$ cat src/rtl/mem_req_queue_if.sv
// Bundle of request, memory-port and response signals for mem_req_queue.
// The queue takes the slave view; the requester/memory side takes the master view.
interface mem_req_queue_if #(
  parameter int ADDR_W = 8,
  parameter int DATA_W = 8,
  parameter int DEPTH  = 4
) ();
  localparam int LVL_W = $clog2(DEPTH + 1);

  logic              req_valid;
  logic              req_ready;
  logic              req_we;
  logic [ADDR_W-1:0] req_addr;
  logic [DATA_W-1:0] req_wdata;

  logic [ADDR_W-1:0] mem_address;
  logic [DATA_W-1:0] mem_data_in;
  logic              mem_read_en;
  logic              mem_write_en;
  logic [DATA_W-1:0] mem_data_out;

  logic              rsp_valid;
  logic [ADDR_W-1:0] rsp_addr;
  logic [DATA_W-1:0] rsp_data;

  logic [LVL_W-1:0]  level;
  logic              busy;

  modport slave (
    input  req_valid, req_we, req_addr, req_wdata, mem_data_out,
    output req_ready, mem_address, mem_data_in, mem_read_en, mem_write_en,
    output rsp_valid, rsp_addr, rsp_data, level, busy
  );

  modport master (
    output req_valid, req_we, req_addr, req_wdata, mem_data_out,
    input  req_ready, mem_address, mem_data_in, mem_read_en, mem_write_en,
    input  rsp_valid, rsp_addr, rsp_data, level, busy
  );
endinterface

$ cat src/rtl/mem_req_queue.sv
// Request FIFO in front of the byte-wide memory wrapper: issues one request per
// cycle on the shared address port and returns tagged read data after RD_LAT.
module mem_req_queue #(
  parameter int ADDR_W = 8,
  parameter int DATA_W = 8,
  parameter int DEPTH  = 4,
  parameter int RD_LAT = 1
) (
  input logic            clk,
  input logic            rst_n,
  mem_req_queue_if.slave bus
);
  localparam int PTR_W = $clog2(DEPTH);
  localparam int LVL_W = $clog2(DEPTH + 1);
  localparam logic [LVL_W-1:0] LVL_FULL = LVL_W'(DEPTH);

  // Issue-stall hook; tied off, kept as a named net so a stall source can be added later.
  logic issue_hold;
  assign issue_hold = 1'b0;

  logic              fifo_we_q    [DEPTH];
  logic [ADDR_W-1:0] fifo_addr_q  [DEPTH];
  logic [DATA_W-1:0] fifo_wdata_q [DEPTH];

  logic [PTR_W-1:0] wr_ptr_q, wr_ptr_d;
  logic [PTR_W-1:0] rd_ptr_q, rd_ptr_d;
  logic [LVL_W-1:0] level_q, level_d;
  logic             push, pop;

  logic [ADDR_W-1:0] mem_addr_q, mem_addr_d;
  logic [DATA_W-1:0] mem_wdata_q, mem_wdata_d;
  logic              mem_rd_q, mem_rd_d;
  logic              mem_wr_q, mem_wr_d;

  logic [RD_LAT:0]   pipe_v_q, pipe_v_d;
  logic [ADDR_W-1:0] pipe_a_q [RD_LAT+1];
  logic [ADDR_W-1:0] pipe_a_d [RD_LAT+1];

  logic              rsp_valid_q, rsp_valid_d;
  logic [ADDR_W-1:0] rsp_addr_q, rsp_addr_d;
  logic [DATA_W-1:0] rsp_data_q, rsp_data_d;

  // Ready looks only at the registered level: no same-cycle bypass when full.
  assign bus.req_ready = (level_q < LVL_FULL);
  assign push          = bus.req_valid && bus.req_ready;
  assign pop           = (level_q != '0) && !issue_hold;

  always_comb begin
    wr_ptr_d = wr_ptr_q;
    rd_ptr_d = rd_ptr_q;
    level_d  = level_q;
    if (push) wr_ptr_d = wr_ptr_q + PTR_W'(1);
    if (pop)  rd_ptr_d = rd_ptr_q + PTR_W'(1);
    case ({push, pop})
      2'b10:   level_d = level_q + LVL_W'(1);
      2'b01:   level_d = level_q - LVL_W'(1);
      default: level_d = level_q;
    endcase
  end

  always_ff @(posedge clk) begin
    if (push) begin
      fifo_we_q[wr_ptr_q]    <= bus.req_we;
      fifo_addr_q[wr_ptr_q]  <= bus.req_addr;
      fifo_wdata_q[wr_ptr_q] <= bus.req_wdata;
    end
  end

  always_comb begin
    mem_addr_d  = mem_addr_q;
    mem_wdata_d = mem_wdata_q;
    mem_rd_d    = 1'b0;
    mem_wr_d    = 1'b0;
    if (pop) begin
      mem_addr_d  = fifo_addr_q[rd_ptr_q];
      mem_wdata_d = fifo_wdata_q[rd_ptr_q];
      mem_rd_d    = !fifo_we_q[rd_ptr_q];
      mem_wr_d    = fifo_we_q[rd_ptr_q];
    end
  end

  // Stage 0 loads with the strobe itself, so the tail lines up with data_out.
  always_comb begin
    pipe_v_d    = pipe_v_q;
    pipe_a_d    = pipe_a_q;
    pipe_v_d[0] = mem_rd_d;
    pipe_a_d[0] = mem_addr_d;
    for (int i = 1; i <= RD_LAT; i++) begin
      pipe_v_d[i] = pipe_v_q[i-1];
      pipe_a_d[i] = pipe_a_q[i-1];
    end
  end

  always_comb begin
    rsp_valid_d = pipe_v_q[RD_LAT];
    rsp_addr_d  = rsp_addr_q;
    rsp_data_d  = rsp_data_q;
    if (pipe_v_q[RD_LAT]) begin
      rsp_addr_d = pipe_a_q[RD_LAT];
      rsp_data_d = bus.mem_data_out;
    end
  end

  always_ff @(posedge clk or negedge rst_n) begin
    if (!rst_n) begin
      wr_ptr_q    <= '0;
      rd_ptr_q    <= '0;
      level_q     <= '0;
      mem_addr_q  <= '0;
      mem_wdata_q <= '0;
      mem_rd_q    <= 1'b0;
      mem_wr_q    <= 1'b0;
      pipe_v_q    <= '0;
      for (int i = 0; i <= RD_LAT; i++) pipe_a_q[i] <= '0;
      rsp_valid_q <= 1'b0;
      rsp_addr_q  <= '0;
      rsp_data_q  <= '0;
    end else begin
      wr_ptr_q    <= wr_ptr_d;
      rd_ptr_q    <= rd_ptr_d;
      level_q     <= level_d;
      mem_addr_q  <= mem_addr_d;
      mem_wdata_q <= mem_wdata_d;
      mem_rd_q    <= mem_rd_d;
      mem_wr_q    <= mem_wr_d;
      pipe_v_q    <= pipe_v_d;
      pipe_a_q    <= pipe_a_d;
      rsp_valid_q <= rsp_valid_d;
      rsp_addr_q  <= rsp_addr_d;
      rsp_data_q  <= rsp_data_d;
    end
  end

  assign bus.mem_address  = mem_addr_q;
  assign bus.mem_data_in  = mem_wdata_q;
  assign bus.mem_read_en  = mem_rd_q;
  assign bus.mem_write_en = mem_wr_q;
  assign bus.rsp_valid    = rsp_valid_q;
  assign bus.rsp_addr     = rsp_addr_q;
  assign bus.rsp_data     = rsp_data_q;
  assign bus.level        = level_q;
  assign bus.busy         = (level_q != '0) | (|pipe_v_q) | mem_rd_q;

endmodule
$ cat src/flat_wrapper.sv
// flat-port wrapper written by rule: the top's interface ports become plain ports
module mem_req_queue_flat 
#(
  parameter int ADDR_W = 8,
  parameter int DATA_W = 8,
  parameter int DEPTH  = 4,
  parameter int RD_LAT = 1
)
  (clk, rst_n, bus_req_valid, bus_req_we, bus_req_addr, bus_req_wdata, bus_mem_data_out, bus_req_ready, bus_mem_address, bus_mem_data_in, bus_mem_read_en, bus_mem_write_en, bus_rsp_valid, bus_rsp_addr, bus_rsp_data, bus_level, bus_busy);
  mem_req_queue_if #(.ADDR_W(ADDR_W), .DATA_W(DATA_W), .DEPTH(DEPTH)) bus_i ();
  input logic clk;
  input logic rst_n;
  input wire logic [$bits(bus_i.req_valid)-1:0] bus_req_valid;
  input wire logic [$bits(bus_i.req_we)-1:0] bus_req_we;
  input wire logic [$bits(bus_i.req_addr)-1:0] bus_req_addr;
  input wire logic [$bits(bus_i.req_wdata)-1:0] bus_req_wdata;
  input wire logic [$bits(bus_i.mem_data_out)-1:0] bus_mem_data_out;
  output wire logic [$bits(bus_i.req_ready)-1:0] bus_req_ready;
  output wire logic [$bits(bus_i.mem_address)-1:0] bus_mem_address;
  output wire logic [$bits(bus_i.mem_data_in)-1:0] bus_mem_data_in;
  output wire logic [$bits(bus_i.mem_read_en)-1:0] bus_mem_read_en;
  output wire logic [$bits(bus_i.mem_write_en)-1:0] bus_mem_write_en;
  output wire logic [$bits(bus_i.rsp_valid)-1:0] bus_rsp_valid;
  output wire logic [$bits(bus_i.rsp_addr)-1:0] bus_rsp_addr;
  output wire logic [$bits(bus_i.rsp_data)-1:0] bus_rsp_data;
  output wire logic [$bits(bus_i.level)-1:0] bus_level;
  output wire logic [$bits(bus_i.busy)-1:0] bus_busy;
  assign bus_i.req_valid = bus_req_valid;
  assign bus_i.req_we = bus_req_we;
  assign bus_i.req_addr = bus_req_addr;
  assign bus_i.req_wdata = bus_req_wdata;
  assign bus_i.mem_data_out = bus_mem_data_out;
  assign bus_req_ready = bus_i.req_ready;
  assign bus_mem_address = bus_i.mem_address;
  assign bus_mem_data_in = bus_i.mem_data_in;
  assign bus_mem_read_en = bus_i.mem_read_en;
  assign bus_mem_write_en = bus_i.mem_write_en;
  assign bus_rsp_valid = bus_i.rsp_valid;
  assign bus_rsp_addr = bus_i.rsp_addr;
  assign bus_rsp_data = bus_i.rsp_data;
  assign bus_level = bus_i.level;
  assign bus_busy = bus_i.busy;
  mem_req_queue #(.ADDR_W(ADDR_W), .DATA_W(DATA_W), .DEPTH(DEPTH), .RD_LAT(RD_LAT)) u_core (.clk(clk), .rst_n(rst_n), .bus(bus_i));
endmodule
$ cat config.mk
export PLATFORM = ihp-sg13g2
export DESIGN_NAME = mem_req_queue_flat
export DESIGN_NICKNAME = d
export VERILOG_FILES = /design/src/rtl/mem_req_queue_if.sv /design/src/rtl/mem_req_queue.sv /design/src/flat_wrapper.sv
export SDC_FILE = /design/constraint.sdc
export NUM_CORES = 1
export LEC_CHECK = 0
export ABC_AREA = 1
export ABC_CLOCK_PERIOD_IN_PS = 1300
export BUFFER_PORTS_ARGS = -buffer_cell sg13g2_buf_2
export CAP_MARGIN = 20
export CELL_PAD_IN_SITES_DETAIL_PLACEMENT = 0
export CELL_PAD_IN_SITES_GLOBAL_PLACEMENT = 1
export CORE_MARGIN = 22
export CORE_UTILIZATION = 45
export DETAILED_ROUTE_END_ITERATION = 10
export PLACE_DENSITY = 0.88
export SLEW_MARGIN = 15
export SYNTH_ARGS = -nofsm -noshare
export SYNTH_HDL_FRONTEND = slang
export SYNTH_SLANG_ARGS = --single-unit
$ cat constraint.sdc
create_clock -name clk -period 1.3 [get_ports clk]
set_input_delay 0.26 -clock clk [delete_from_list [all_inputs] [get_ports clk]]
set_output_delay 0.26 -clock clk [all_outputs]
set_load 0.05 [all_outputs]
# Yosys cells after proc, flatten, opt, wreduce, memory -nomap -nowiden
# Memories as Yosys holds them, arrays and structs flattened. A register that Yosys moved wholly into a read port is not among the register bits.
# Index checks and enable logic that the tools add are counted.
# W data, S select, Z words.
dict set report op_classes {
  n_lt_le_gt_ge 1
  n_bitwise 2
  muxes 5
  n_reduce_logical 7
  eq_ne 2
  add_sub_neg 4
}
# cell n
set ops {}
lappend ops {{$pmux W3 S2} 1}
lappend ops {{$add A2 B1 Y2 const B} 2}
lappend ops {{$mux W1} 4}
lappend ops {{$add A3 B1 Y3 const B} 1}
lappend ops {{$logic_not A1 Y1} 3}
lappend ops {{$lt A3 B3 Y1 const B} 1}
lappend ops {{$reduce_bool A3 Y1} 1}
lappend ops {{$sub A3 B1 Y3 const B} 1}
lappend ops {{$eq A2 B1 Y1 const B} 1}
lappend ops {{$eq A2 B2 Y1 const B} 1}
lappend ops {{$or A1 B1 Y1} 2}
lappend ops {{$reduce_bool A2 Y1} 1}
lappend ops {{$reduce_or A2 Y1} 1}
lappend ops {{$logic_and A1 B1 Y1} 1}
dict set report totals {
  elab_cells 34
  register_bits 36
  output_inout_bits 40
  n_memories 3
  ram_bits 68
}
# memory words width rd rd_ports_with_merged_regs write_ports line_no
set memory_table {}
lappend memory_table {u_core.fifo_addr_q 4 8 1 1 1 mem_req_queue.sv:22} ;# logic [ADDR_W-1:0] fifo_addr_q [DEPTH];
lappend memory_table {u_core.fifo_wdata_q 4 8 1 1 1 mem_req_queue.sv:23} ;# logic [DATA_W-1:0] fifo_wdata_q [DEPTH];
lappend memory_table {u_core.fifo_we_q 4 1 1 0 1 mem_req_queue.sv:21} ;# logic fifo_we_q [DEPTH];

# Depth between registers and ports, before layout
# Gate-level depths: netlist of run 1.
dict set report logic_depth {
  ltp_word 4
  mapped_depth 8
}

# Least setup slack after synthesis of run 1
# OpenSTA, ideal clock, no wires.
dict set report synth_path {
  kind {flip-flop to output port}
  start {register u_core.level_q[2], in the netlist u_core.bus.level[2]}
  end {output port bus_busy}
  path_slack_ps -98
  stages_incl_launch_ff 7
  path_buffers 2
  arrival_time_ps 1138
  required_ps 1040
  path_cell_list {dfrbpq_1 -> inv_1 -> nand2_1 -> buf_4 -> inv_4 -> buf_4 -> nand2_1}
}
dict set report synth_via {
  elab_chain_cells 3
}
# item line_no
set synth_rtl {}
lappend synth_rtl {{from (decl)} mem_req_queue.sv:27} ;# logic [LVL_W-1:0] level_q, level_d;
lappend synth_rtl {{from (signal assigned)} mem_req_queue.sv:121} ;# level_q <= level_d;
lappend synth_rtl {{$reduce_bool A3 Y1} mem_req_queue.sv:142} ;# assign bus.busy = (level_q != '0) | (|pipe_v_q) | mem_rd_q;
lappend synth_rtl {{$or A1 B1 Y1 (2 in a row)} mem_req_queue.sv:142}
lappend synth_rtl {{to (decl)} flat_wrapper.sv:27} ;# output wire logic [$bits(bus_i.busy)-1:0] bus_busy;
# Every way passes these cells.

# Worst setup path in the final report of run 1
dict set report layout_path {
  start {register u_core.level_q[1], in the netlist u_core.bus.level[1]}
  end {output port bus_busy}
}
# Same word-level chain as after synthesis.

==> flow_summary.json, run 1 <==
{
  "outcome": "finished, violations left",
  "violations": "fanout limit",
  "drc": 0,
  "clk_pin_slew_ns": 0.02,
  "grt-ovfl-total": 0,
  "max_freq_mhz": 808.7,
  "path_class": "flop to output port",
  "yosysWarnings": 1,
  "dieArea_mm2": 0.03680,
  "core-area_mm2": 0.02117,
  "cp.arrival_ns": 0.98,
  "floorplan.initialDensity_pct": 46.46,
  "die_h_um": 191.8,
  "cts_max_path_buffers": 3,
  "yosysTopAreaCell": "dfrbpq_1",
  "synth_ff_type": "dfrbpq_1",
  "hold_violations": 0,
  "worst_pin_slew_ns": 0.2466,
  "antenna_left": 0,
  "critPathLaunchType": "flop",
  "routedWlPerCell_um": 22.75,
  "wl_metal4_um": 188,
  "synth.area.top_cells": "dfrbpq_1 59%, nand2_1 14%, o21ai_1 6.7%",
  "fill_cells": 1115,
  "cts_buffers": 49,
  "drv_fanout": 1,
  "post-route-min-period_ns": 1.237,
  "synth.cells.most_frequent": "185 x nand2_1, 119 x dfrbpq_1, 73 x o21ai_1",
  "grt_max_degree": 17,
  "max-cap-violations": 0,
  "taps": 0,
  "cts_tree": "built",
  "yosysMostFrequentCell": "nand2_1",
  "metal2_length_um": 9433,
  "io_buffers": 67,
  "avgSynthCellArea_um2": 17.10,
  "r2r_cells": 5,
  "clockRootBuffer": "buf_8",
  "final_util_pct": 58.39,
  "syn2layout_area_growth_pct": 25.68,
  "num_vias": 4089,
  "register_area_mm2": 0.005831,
  "nNetsFinal": 805,
  "num_antenna_cells": 0,
  "synth_top_area_share_pct": 59.28,
  "die_w_um": 191.8,
  "dp.cells": 725,
  "io_pins": 68,
  "synthesis.area_mm2": 0.009834,
  "drive_above_1_share_pct": 17.86,
  "syn-instance-count": 575,
  "grt_util_all_layers_pct": 6.741,
  "setup_viol": 0,
  "p_leak_uw": 0.6422,
  "dp_hpwl_um": 13170,
  "setup-tns-final_ns": 0,
  "slew_headroom_pct": 90.17,
  "fin_cells": 784,
  "irDropWorstVdd_mv": 23.40,
  "antenna_found_initial": 0,
  "rows": 38,
  "hold_depth": 2,
  "clkLatencyLatePin_ns": 0.36,
  "cts.sinks": 119,
  "slew_violations": 0,
  "drt_iter0_drc": 148,
  "htree_levels": 5,
  "hold_class": "input pin to flop",
  "viasPerCell": 5.216,
  "fin_crit_sh_pct": 95.12,
  "endpoint_kind": "output port",
  "crit_required_ns": 1.04,
  "critPathMaxFanout": 6,
  "grt_first_pass_wirelength_um": 28560,
  "synth.distinct_cells": 21,
  "power_density_mw_per_mm2": 1391,
  "multiInputGateArea_mm2": 0.003035,
  "ys_ff_latch": 119,
  "drt_first_pass_iters": 4,
  "finalWirelength_um": 17840,
  "yosysSeqAreaShare_pct": 59.28,
  "grt_pass1_vias": 4456,
  "fin_skew_ns": 0.004719,
  "dr_wl_metal3_um": 8216,
  "gp_congestion": 0.5206
}
==> layout by cell type (no fill, tap or decap), drive strengths merged <==
master,count
dfrbpq,119
buf,174
or2,1
nor2,20
nand2b,16
nand3,20
xnor2,3
nor2b,18
a21oi,4
o21ai,73
nand2,185
inv,67
tiehi,68
mux2,16
==> report_power, final <==
part	internal [uW]	switching, uW
Clock	3660	1430
Sequential	7240	575
Combinational	1600	2680
Total	12500	4690
==> routing by layer <==
| metal | part of all wire [%] | GRT usage, % |
|---|---|---|
| Metal3 | 46 | 11.04 |
| Metal4 | 1.1 | 0 |
| Metal5 | 0 | 0 |
| Metal2 | 53 | 16.53 |
==> final timing paths <==
path	start	endpoint	slack, ns
min in group asynchronous	rst_n	u_core.bus.rsp_valid	0.12
min reg2reg	u_core.bus.mem_address[6]	u_core.pipe_a_q[6]	0.22
max	u_core.bus.level[1]	bus_busy	0.06
min	bus_mem_data_out[6]	u_core.bus.rsp_data[6]	0.1
max in group asynchronous	rst_n	u_core.bus.mem_data_in[5]	0.73
max reg2reg	u_core.bus.level[2]	u_core.fifo_wdata_q[1][4]	0.23
==> worst max-delay path: stages (launching register included) <==
cell and delay (ns):
dfrbpq_1 0.20, nor2_2 0.10, nand2_2 0.10, inv_4 0.06, nand2_2 0.07, buf_8 0.10
==> stage by stage <==
step / setup WS [ns] / area, um^2 / hold WS [ns] / power, uW
final: 0.06344 / 12360 / 0.09658 / 17190
after detailed placement: 0.09033 / 10780 / 0.2114 / 12090
after global placement: 0.1321 / 10780 / 0.2080 / 11950
after CTS: 0.02377 / 12340 / 0.08025 / 17250
after global routing: -0.01953 / 12360 / 0.07514 / 18060
after floorplan: 0.006514 / 10320 / 0.1922 / 11050
==> sequential cells by signal, summed over array words and instances, names as in the netlist, 4 cells and up <==
name and count:
u_core.pipe_a_q 8, u_core.bus.rsp_addr 8, u_core.fifo_wdata_q 32, u_core.bus.mem_address 8, u_core.bus.mem_data_in 8, u_core.bus.rsp_data 8, u_core.fifo_addr_q 32, u_core.fifo_we_q 4
==> final cells by class <==
| type | count | area share (%) |
|---|---|---|
| clock buffers | 49 | 12.17 |
| clock inverters | 9 | 0.3964 |
| inverters | 58 | 2.642 |
| multi-input cells | 356 | 24.56 |
| flip-flops and latches | 119 | 47.18 |
| tie cells | 68 | 3.993 |
| repair buffers | 125 | 9.058 |
==> timing repair <==
item | 4_1_cts | 5_1_grt
pin swaps | 0 | 2
resized for setup | 2 | 3
hold buffers | 0 | 0
setup buffers | 0 | 1
endpoints found under the setup margin | 1 | 1
==> logic make-up (layout without fill, tap and decap cells) <==
group / after synthesis / after routing / synth area share, %
compound gates: 77 / 77 / 7.103
buf+inv: 99 / 241 / 9.852
other cells: 1 / 68 / 0.07380
xor+xnor: 3 / 3 / 0.4428
flops: 119 / 119 / 59.28
simple gates: 260 / 260 / 20.30
mux: 16 / 16 / 2.952
Note: power is estimated with default switching activity, not from simulation.
==> run 2: changes to the inputs <==
--- a/config.mk
+++ b/config.mk
@@ -6,7 +6,7 @@
 export NUM_CORES = 1
 export LEC_CHECK = 0
 export ABC_AREA = 1
-export ABC_CLOCK_PERIOD_IN_PS = 1300
+export ABC_CLOCK_PERIOD_IN_PS = 1380
 export BUFFER_PORTS_ARGS = -buffer_cell sg13g2_buf_2
 export CAP_MARGIN = 20
 export CELL_PAD_IN_SITES_DETAIL_PLACEMENT = 0
@@ -15,6 +15,7 @@
 export CORE_UTILIZATION = 45
 export DETAILED_ROUTE_END_ITERATION = 10
 export PLACE_DENSITY = 0.88
+export RECOVER_POWER = 50
 export SLEW_MARGIN = 15
 export SYNTH_ARGS = -nofsm -noshare
 export SYNTH_HDL_FRONTEND = slang
==> constraint.sdc (replaced) <==
create_clock -name clk -period 1.38 [get_ports clk]
set_input_delay 0.276 -clock clk [delete_from_list [all_inputs] [get_ports clk]]
set_output_delay 0.276 -clock clk [all_outputs]
set_load 0.05 [all_outputs]
==> run 2 against run 1 <==
The run still ends with fanout limit unresolved. Sequential cell count unchanged. Final cell count up 0.26%. Largest cell class unchanged. Die area unchanged. First-iteration DRC count up 13%. Core utilization down 0.31 points.
==> flow_summary.json, run 2 (synthesized netlist as in run 1, its figures left out) <==
{
  "outcome": "finished, violations left",
  "violations": "fanout limit",
  "cts_max_path_buffers": 3,
  "antenna_left": 0,
  "htree_levels": 5,
  "viasPerCell": 5.181,
  "cts_buffers": 49,
  "min-delay-start": "bus_mem_data_out[5]",
  "setup_viol": 0,
  "max_freq_mhz": 788.4,
  "antenna_found_initial": 0,
  "r2r-end": "u_core.fifo_addr_q[1][6]",
  "power_density_mw_per_mm2": 1307,
  "path_class": "flop to output port",
  "cts_tree": "built",
  "rows": 38,
  "setup-tns-final_ns": 0,
  "core-area_mm2": 0.02117,
  "fin_skew_ns": 0.01571,
  "critPathMaxFanout": 8,
  "slew_headroom_pct": 87.50,
  "drt_iter0_drc": 167,
  "crit_slowest_cell": "dfrbpq_1",
  "worstPathCellList": "nor2_2, nand2_2, inv_4, nand2_1, buf_2",
  "io_buffers": 67,
  "hold_buffers": 0,
  "gp_congestion": 0.5164,
  "r2r_start": "u_core.bus.level[2]",
  "drive_above_1_share_pct": 16.54,
  "clockRootBuffer": "buf_8",
  "nNetsFinal": 807,
  "grt_util_all_layers_pct": 6.605,
  "grt-ovfl-total": 0,
  "crit_family": "simple AND/OR/NAND/NOR gates",
  "top_regs": "u_core.fifo_addr_q: 32 flops, u_core.fifo_wdata_q: 32 flops",
  "floorplan.initialDensity_pct": 46.46,
  "max-cap-violations": 0,
  "final_cell_mix": "184 x nand2_1, 119 x dfrbpq_1, 73 x o21ai_1",
  "r2r_setup_slack_ns": 0.27,
  "r2r_cells": 4,
  "finalWirelength_um": 17590,
  "endpoint_kind": "output port",
  "irDropWorstVdd_mv": 20.34,
  "hold_class": "input pin to flop",
  "slowest_delay_ns": 0.20,
  "taps": 0,
  "crit_required_ns": 1.10,
  "hold_depth": 2,
  "io_pins": 68,
  "rsz0062_at_grt": "false",
  "post-route-min-period_ns": 1.268,
  "clkLatencyLatePin_ns": 0.37,
  "hold_violations": 0,
  "syn2layout_area_growth_pct": 25.02,
  "cp.arrival_ns": 0.99,
  "dp_hpwl_um": 13120,
  "critPathLaunchType": "flop",
  "drc": 0,
  "grt_max_degree": 17,
  "critPathBufInv": 2,
  "grt_pass1_vias": 4321,
  "wl_metal4_um": 407,
  "routedWlPerCell_um": 22.38,
  "cts.sinks": 119,
  "final_common_cell": "nand2_1",
  "clk_pin_slew_ns": 0.02,
  "p_leak_uw": 0.6439,
  "dr_wl_metal3_um": 7973,
  "fin_total_pwr_uw": 16070,
  "hold_end": "u_core.bus.rsp_data[5]",
  "metal2_length_um": 9208,
  "drt_first_pass_iters": 4,
  "grt_first_pass_wirelength_um": 27710,
  "die_h_um": 191.8,
  "worst_pin_slew_ns": 0.3135,
  "drv_fanout": 1,
  "num_vias": 4072,
  "die_w_um": 191.8,
  "slew_violations": 0,
  "fin_crit_sh_pct": 91.92,
  "num_antenna_cells": 0,
  "dieArea_mm2": 0.03680
}
-- run 2: changes by cell type in the layout (fill, tap and decap cells not counted), sizes merged --
cell,change
buf,+2
-- run 2: timing repair --
action                                  4_1_cts  5_1_grt
endpoints found under the setup margin        0        1
setup buffers                                 0        2
resized for setup                             0        1
-- run 2: layout make-up --
| cell class | count | area [um^2] |
|---|---|---|
| fillers | 1103 | 8872 |
| flip-flops and latches | 119 | 5830 |
| multi-input cells | 356 | 3032 |
| clock buffers | 49 | 1504 |
| repair buffers | 127 | 1060 |
| tie cells | 68 | 493.5 |
| inverters | 58 | 326.6 |
| clock inverters | 9 | 48.99 |
-- run 2: per-stage QoR --
step                      worst slack, ns  area [um^2]  std cells  util [%]  hold WS (ns)
final                              0.1116        12290        786     58.08        0.1025
after global routing             0.004357        12290        786     58.08       0.06476
after detailed placement           0.1324        10730        726     50.69        0.2084
after global placement             0.1876        10730        726     50.69        0.2078
after CTS                         0.01992        12280        784     58.03       0.08643
after floorplan                   0.07051        10320        642         -        0.1922
-- run 2: report_power, final --
group          internal [uW]  switching, uW  total [uW]
clock                   3450           1340        4790
sequential              6820            530        7350
combinational           1450           2490        3930
-- run 2: metal layers --
metal   track usage, %  part of all wire [%]  up-vias
Metal1               -                     -     2237
Metal2           16.31                    52     1782
Metal3           10.66                    45       53
Metal4         0.09794                   2.3        0
Metal5               0                     0        -
-- run 2: how the worst max path moves through the flow --
stage | from | end | slack [ns] | depth (start not counted)
finish | u_core.bus.level[0] | bus_busy | 0.11 | 5
global placement | bus_req_valid | u_core.fifo_wdata_q[1][2] | 0.19 | 5
CTS | u_core.bus.level[0] | bus_busy | 0.02 | 5
global route | u_core.bus.level[1] | bus_busy | 0.004 | 5
floorplan | u_core.bus.level[2] | bus_busy | 0.07 | 6
detailed placement | bus_req_valid | u_core.fifo_addr_q[1][6] | 0.13 | 5
==> run 3: changes to the inputs <==
--- a/config.mk
+++ b/config.mk
@@ -11,7 +11,7 @@
 export CAP_MARGIN = 20
 export CELL_PAD_IN_SITES_DETAIL_PLACEMENT = 0
 export CELL_PAD_IN_SITES_GLOBAL_PLACEMENT = 1
-export CORE_MARGIN = 22
+export CORE_MARGIN = 25
 export CORE_UTILIZATION = 45
 export DETAILED_ROUTE_END_ITERATION = 10
 export PLACE_DENSITY = 0.88
==> run 3 against run 2 <==
The flow still finishes with violations (fanout limit). Wire length decreased by 1.6%. Count of clock-buffer cells in the layout unchanged. Design area decreased by 0.32%. Via count increased by 0.25%. Sequential power about the same. Clock skew decreased by 0.0084 ns. Sequential share of layout area increased by 0.15 points. Combinational power about the same. Total power decreased by 0.27%. Sequential cell count unchanged. Non-clock buffer count decreased by 1.
==> flow_summary.json, run 3 (synthesized netlist as in run 1, its figures left out) <==
{
  "outcome": "finished, violations left",
  "violations": "fanout limit",
  "top_regs": "u_core.fifo_addr_q: 32 flops, u_core.fifo_wdata_q: 32 flops",
  "gp_congestion": 0.5467,
  "clkLatencyLatePin_ns": 0.36,
  "irDropWorstVdd_mv": 13.54,
  "hold_class": "input pin to flop",
  "setup-tns-final_ns": 0,
  "viasPerCell": 5.200,
  "dieArea_mm2": 0.03914,
  "grt_first_pass_wirelength_um": 27700,
  "fin_crit_sh_pct": 92.74,
  "hold_end": "u_core.bus.rsp_data[6]",
  "metal2_length_um": 8906,
  "io_pins": 68,
  "ctsResizeCount": 0,
  "slowest_delay_ns": 0.20,
  "dp_hpwl_um": 12890,
  "grt_util_all_layers_pct": 6.150,
  "r2r_start": "u_core.bus.level[2]",
  "antenna_found_initial": 0,
  "slew_headroom_pct": 88.40,
  "core-area_mm2": 0.02117,
  "final_common_cell": "nand2_1",
  "clockRootBuffer": "buf_8",
  "finalWirelength_um": 17310,
  "fin_skew_ns": 0.007296,
  "drc": 0,
  "grt_max_degree": 17,
  "r2r-end": "u_core.fifo_addr_q[3][6]",
  "p_clk_share_pct": 29.8,
  "power_density_mw_per_mm2": 1308,
  "drv_fanout": 1,
  "wl_metal4_um": 258,
  "crit_slowest_cell": "dfrbpq_1",
  "p_leak_uw": 0.6377,
  "path_class": "flop to output port",
  "grt_pass1_vias": 4320,
  "cts_buffers": 49,
  "die_h_um": 197.8,
  "swShare_pct": 27.22,
  "critPathLaunchType": "flop",
  "io_buffers": 67,
  "syn2layout_area_growth_pct": 24.61,
  "rows": 38,
  "drive_above_1_share_pct": 14.01,
  "max-cap-violations": 0,
  "p_sw_uw": 4362,
  "postCtsSetupBuffers": 0,
  "r2r_cells": 5,
  "routedWlPerCell_um": 22.05,
  "htree_levels": 5,
  "cts.sinks": 119,
  "num_antenna_cells": 0,
  "die_w_um": 197.8,
  "taps": 0,
  "post-route-min-period_ns": 1.280,
  "antenna_left": 0,
  "floorplan.initialDensity_pct": 46.46,
  "min-delay-start": "bus_mem_data_out[6]",
  "worstPathCellList": "nor2_2, nand2_2, inv_4, nand2_1, buf_4",
  "num_vias": 4082,
  "place_worst_setup_slack_ns": 0.1998,
  "clk_pin_slew_ns": 0.02,
  "nNetsFinal": 806,
  "hold-worst-slack_ns": 0.1084,
  "drt_iter0_drc": 136,
  "rsz0062_at_grt": "false",
  "pwr-share-seq_pct": 45.7,
  "hold_depth": 2,
  "drt_first_pass_iters": 4,
  "max_freq_mhz": 781.3,
  "p_int_uw": 11660,
  "cts_tree": "built",
  "grt-ovfl-total": 0,
  "hold_buffers": 0,
  "fin_ws_ns": 0.1002,
  "critPathMaxFanout": 7,
  "comb_power_share_pct": 24.5,
  "hold_violations": 0,
  "final_cell_mix": "184 x nand2_1, 119 x dfrbpq_1, 73 x o21ai_1",
  "cp.arrival_ns": 1.00,
  "dr_wl_metal3_um": 8146,
  "cts_max_path_buffers": 3,
  "worst_pin_slew_ns": 0.2909,
  "setup_viol": 0,
  "endpoint_kind": "output port",
  "slew_violations": 0,
  "crit_required_ns": 1.10,
  "r2r_setup_slack_ns": 0.20
}
-- run 3: changes by cell type in the layout (fill, tap and decap cells not counted) --
cell     change
nor2b_2      -1
nor2b_1      +1
buf_2       -20
buf_1       +18
buf_4        +1
-- run 3: cell type report --
| cell class | instances | area, um^2 |
|---|---|---|
| timing repair buffer | 126 | 1023 |
| fill | 1148 | 8912 |
| sequential | 119 | 5830 |
| tie | 68 | 493.5 |
| multi-input combinational | 356 | 3028 |
| inverter | 58 | 326.6 |
| clock inverter | 9 | 48.99 |
| clock buffer | 49 | 1504 |
-- run 3: critical path, delay by kind of cell, from the launching register on --
| kind | cells | cell delay [ns] |
|---|---|---|
| AND/OR/NAND/NOR | 3 | 0.27 |
| flip-flops | 1 | 0.20 |
| buffers and inverters | 2 | 0.17 |
-- run 3: routing by layer --
layer	GRT usage (%)	part of all wire [%]	vias up
Metal5	0	0	-
Metal4	0.06798	1.5	2
Metal3	10.25	47	47
Metal2	14.75	51	1817
Metal1	-	-	2216
-- run 3: worst max-delay path by stage --
stage / start / to / cells past startpoint
detailed placement: bus_req_valid / u_core.fifo_wdata_q[1][5] / 6
global route: u_core.bus.level[0] / bus_busy / 5
floorplan: u_core.bus.level[2] / bus_busy / 6
global placement: bus_req_valid / u_core.fifo_wdata_q[2][2] / 6
CTS: u_core.bus.level[0] / bus_busy / 5
finish: u_core.bus.level[0] / bus_busy / 5
-- run 3: power by group through the flow --
stage | Sequential, uW | Combinational (uW) | Clock, uW
finish | 7320 | 3920 | 4780
global route | 7450 | 4390 | 5020
CTS | 7340 | 4010 | 4820
detailed placement | 7360 | 3960 | 0
global placement | 7300 | 3890 | 0
floorplan | 7770 | 2630 | 0
-- run 3: metrics by stage --
| stage | power [uW] | std cells | area, um^2 | util, % |
|---|---|---|---|---|
| 6_report | 16020 | 785 | 12250 | 57.89 |
| 2_1_floorplan | 10410 | 642 | 10320 | - |
| 4_1_cts | 16170 | 785 | 12300 | 58.10 |
| 5_1_grt | 16860 | 785 | 12250 | 57.89 |
| 3_5_place_dp | 11320 | 727 | 10740 | 50.76 |
| 3_3_place_gp | 11190 | 727 | 10740 | 50.76 |
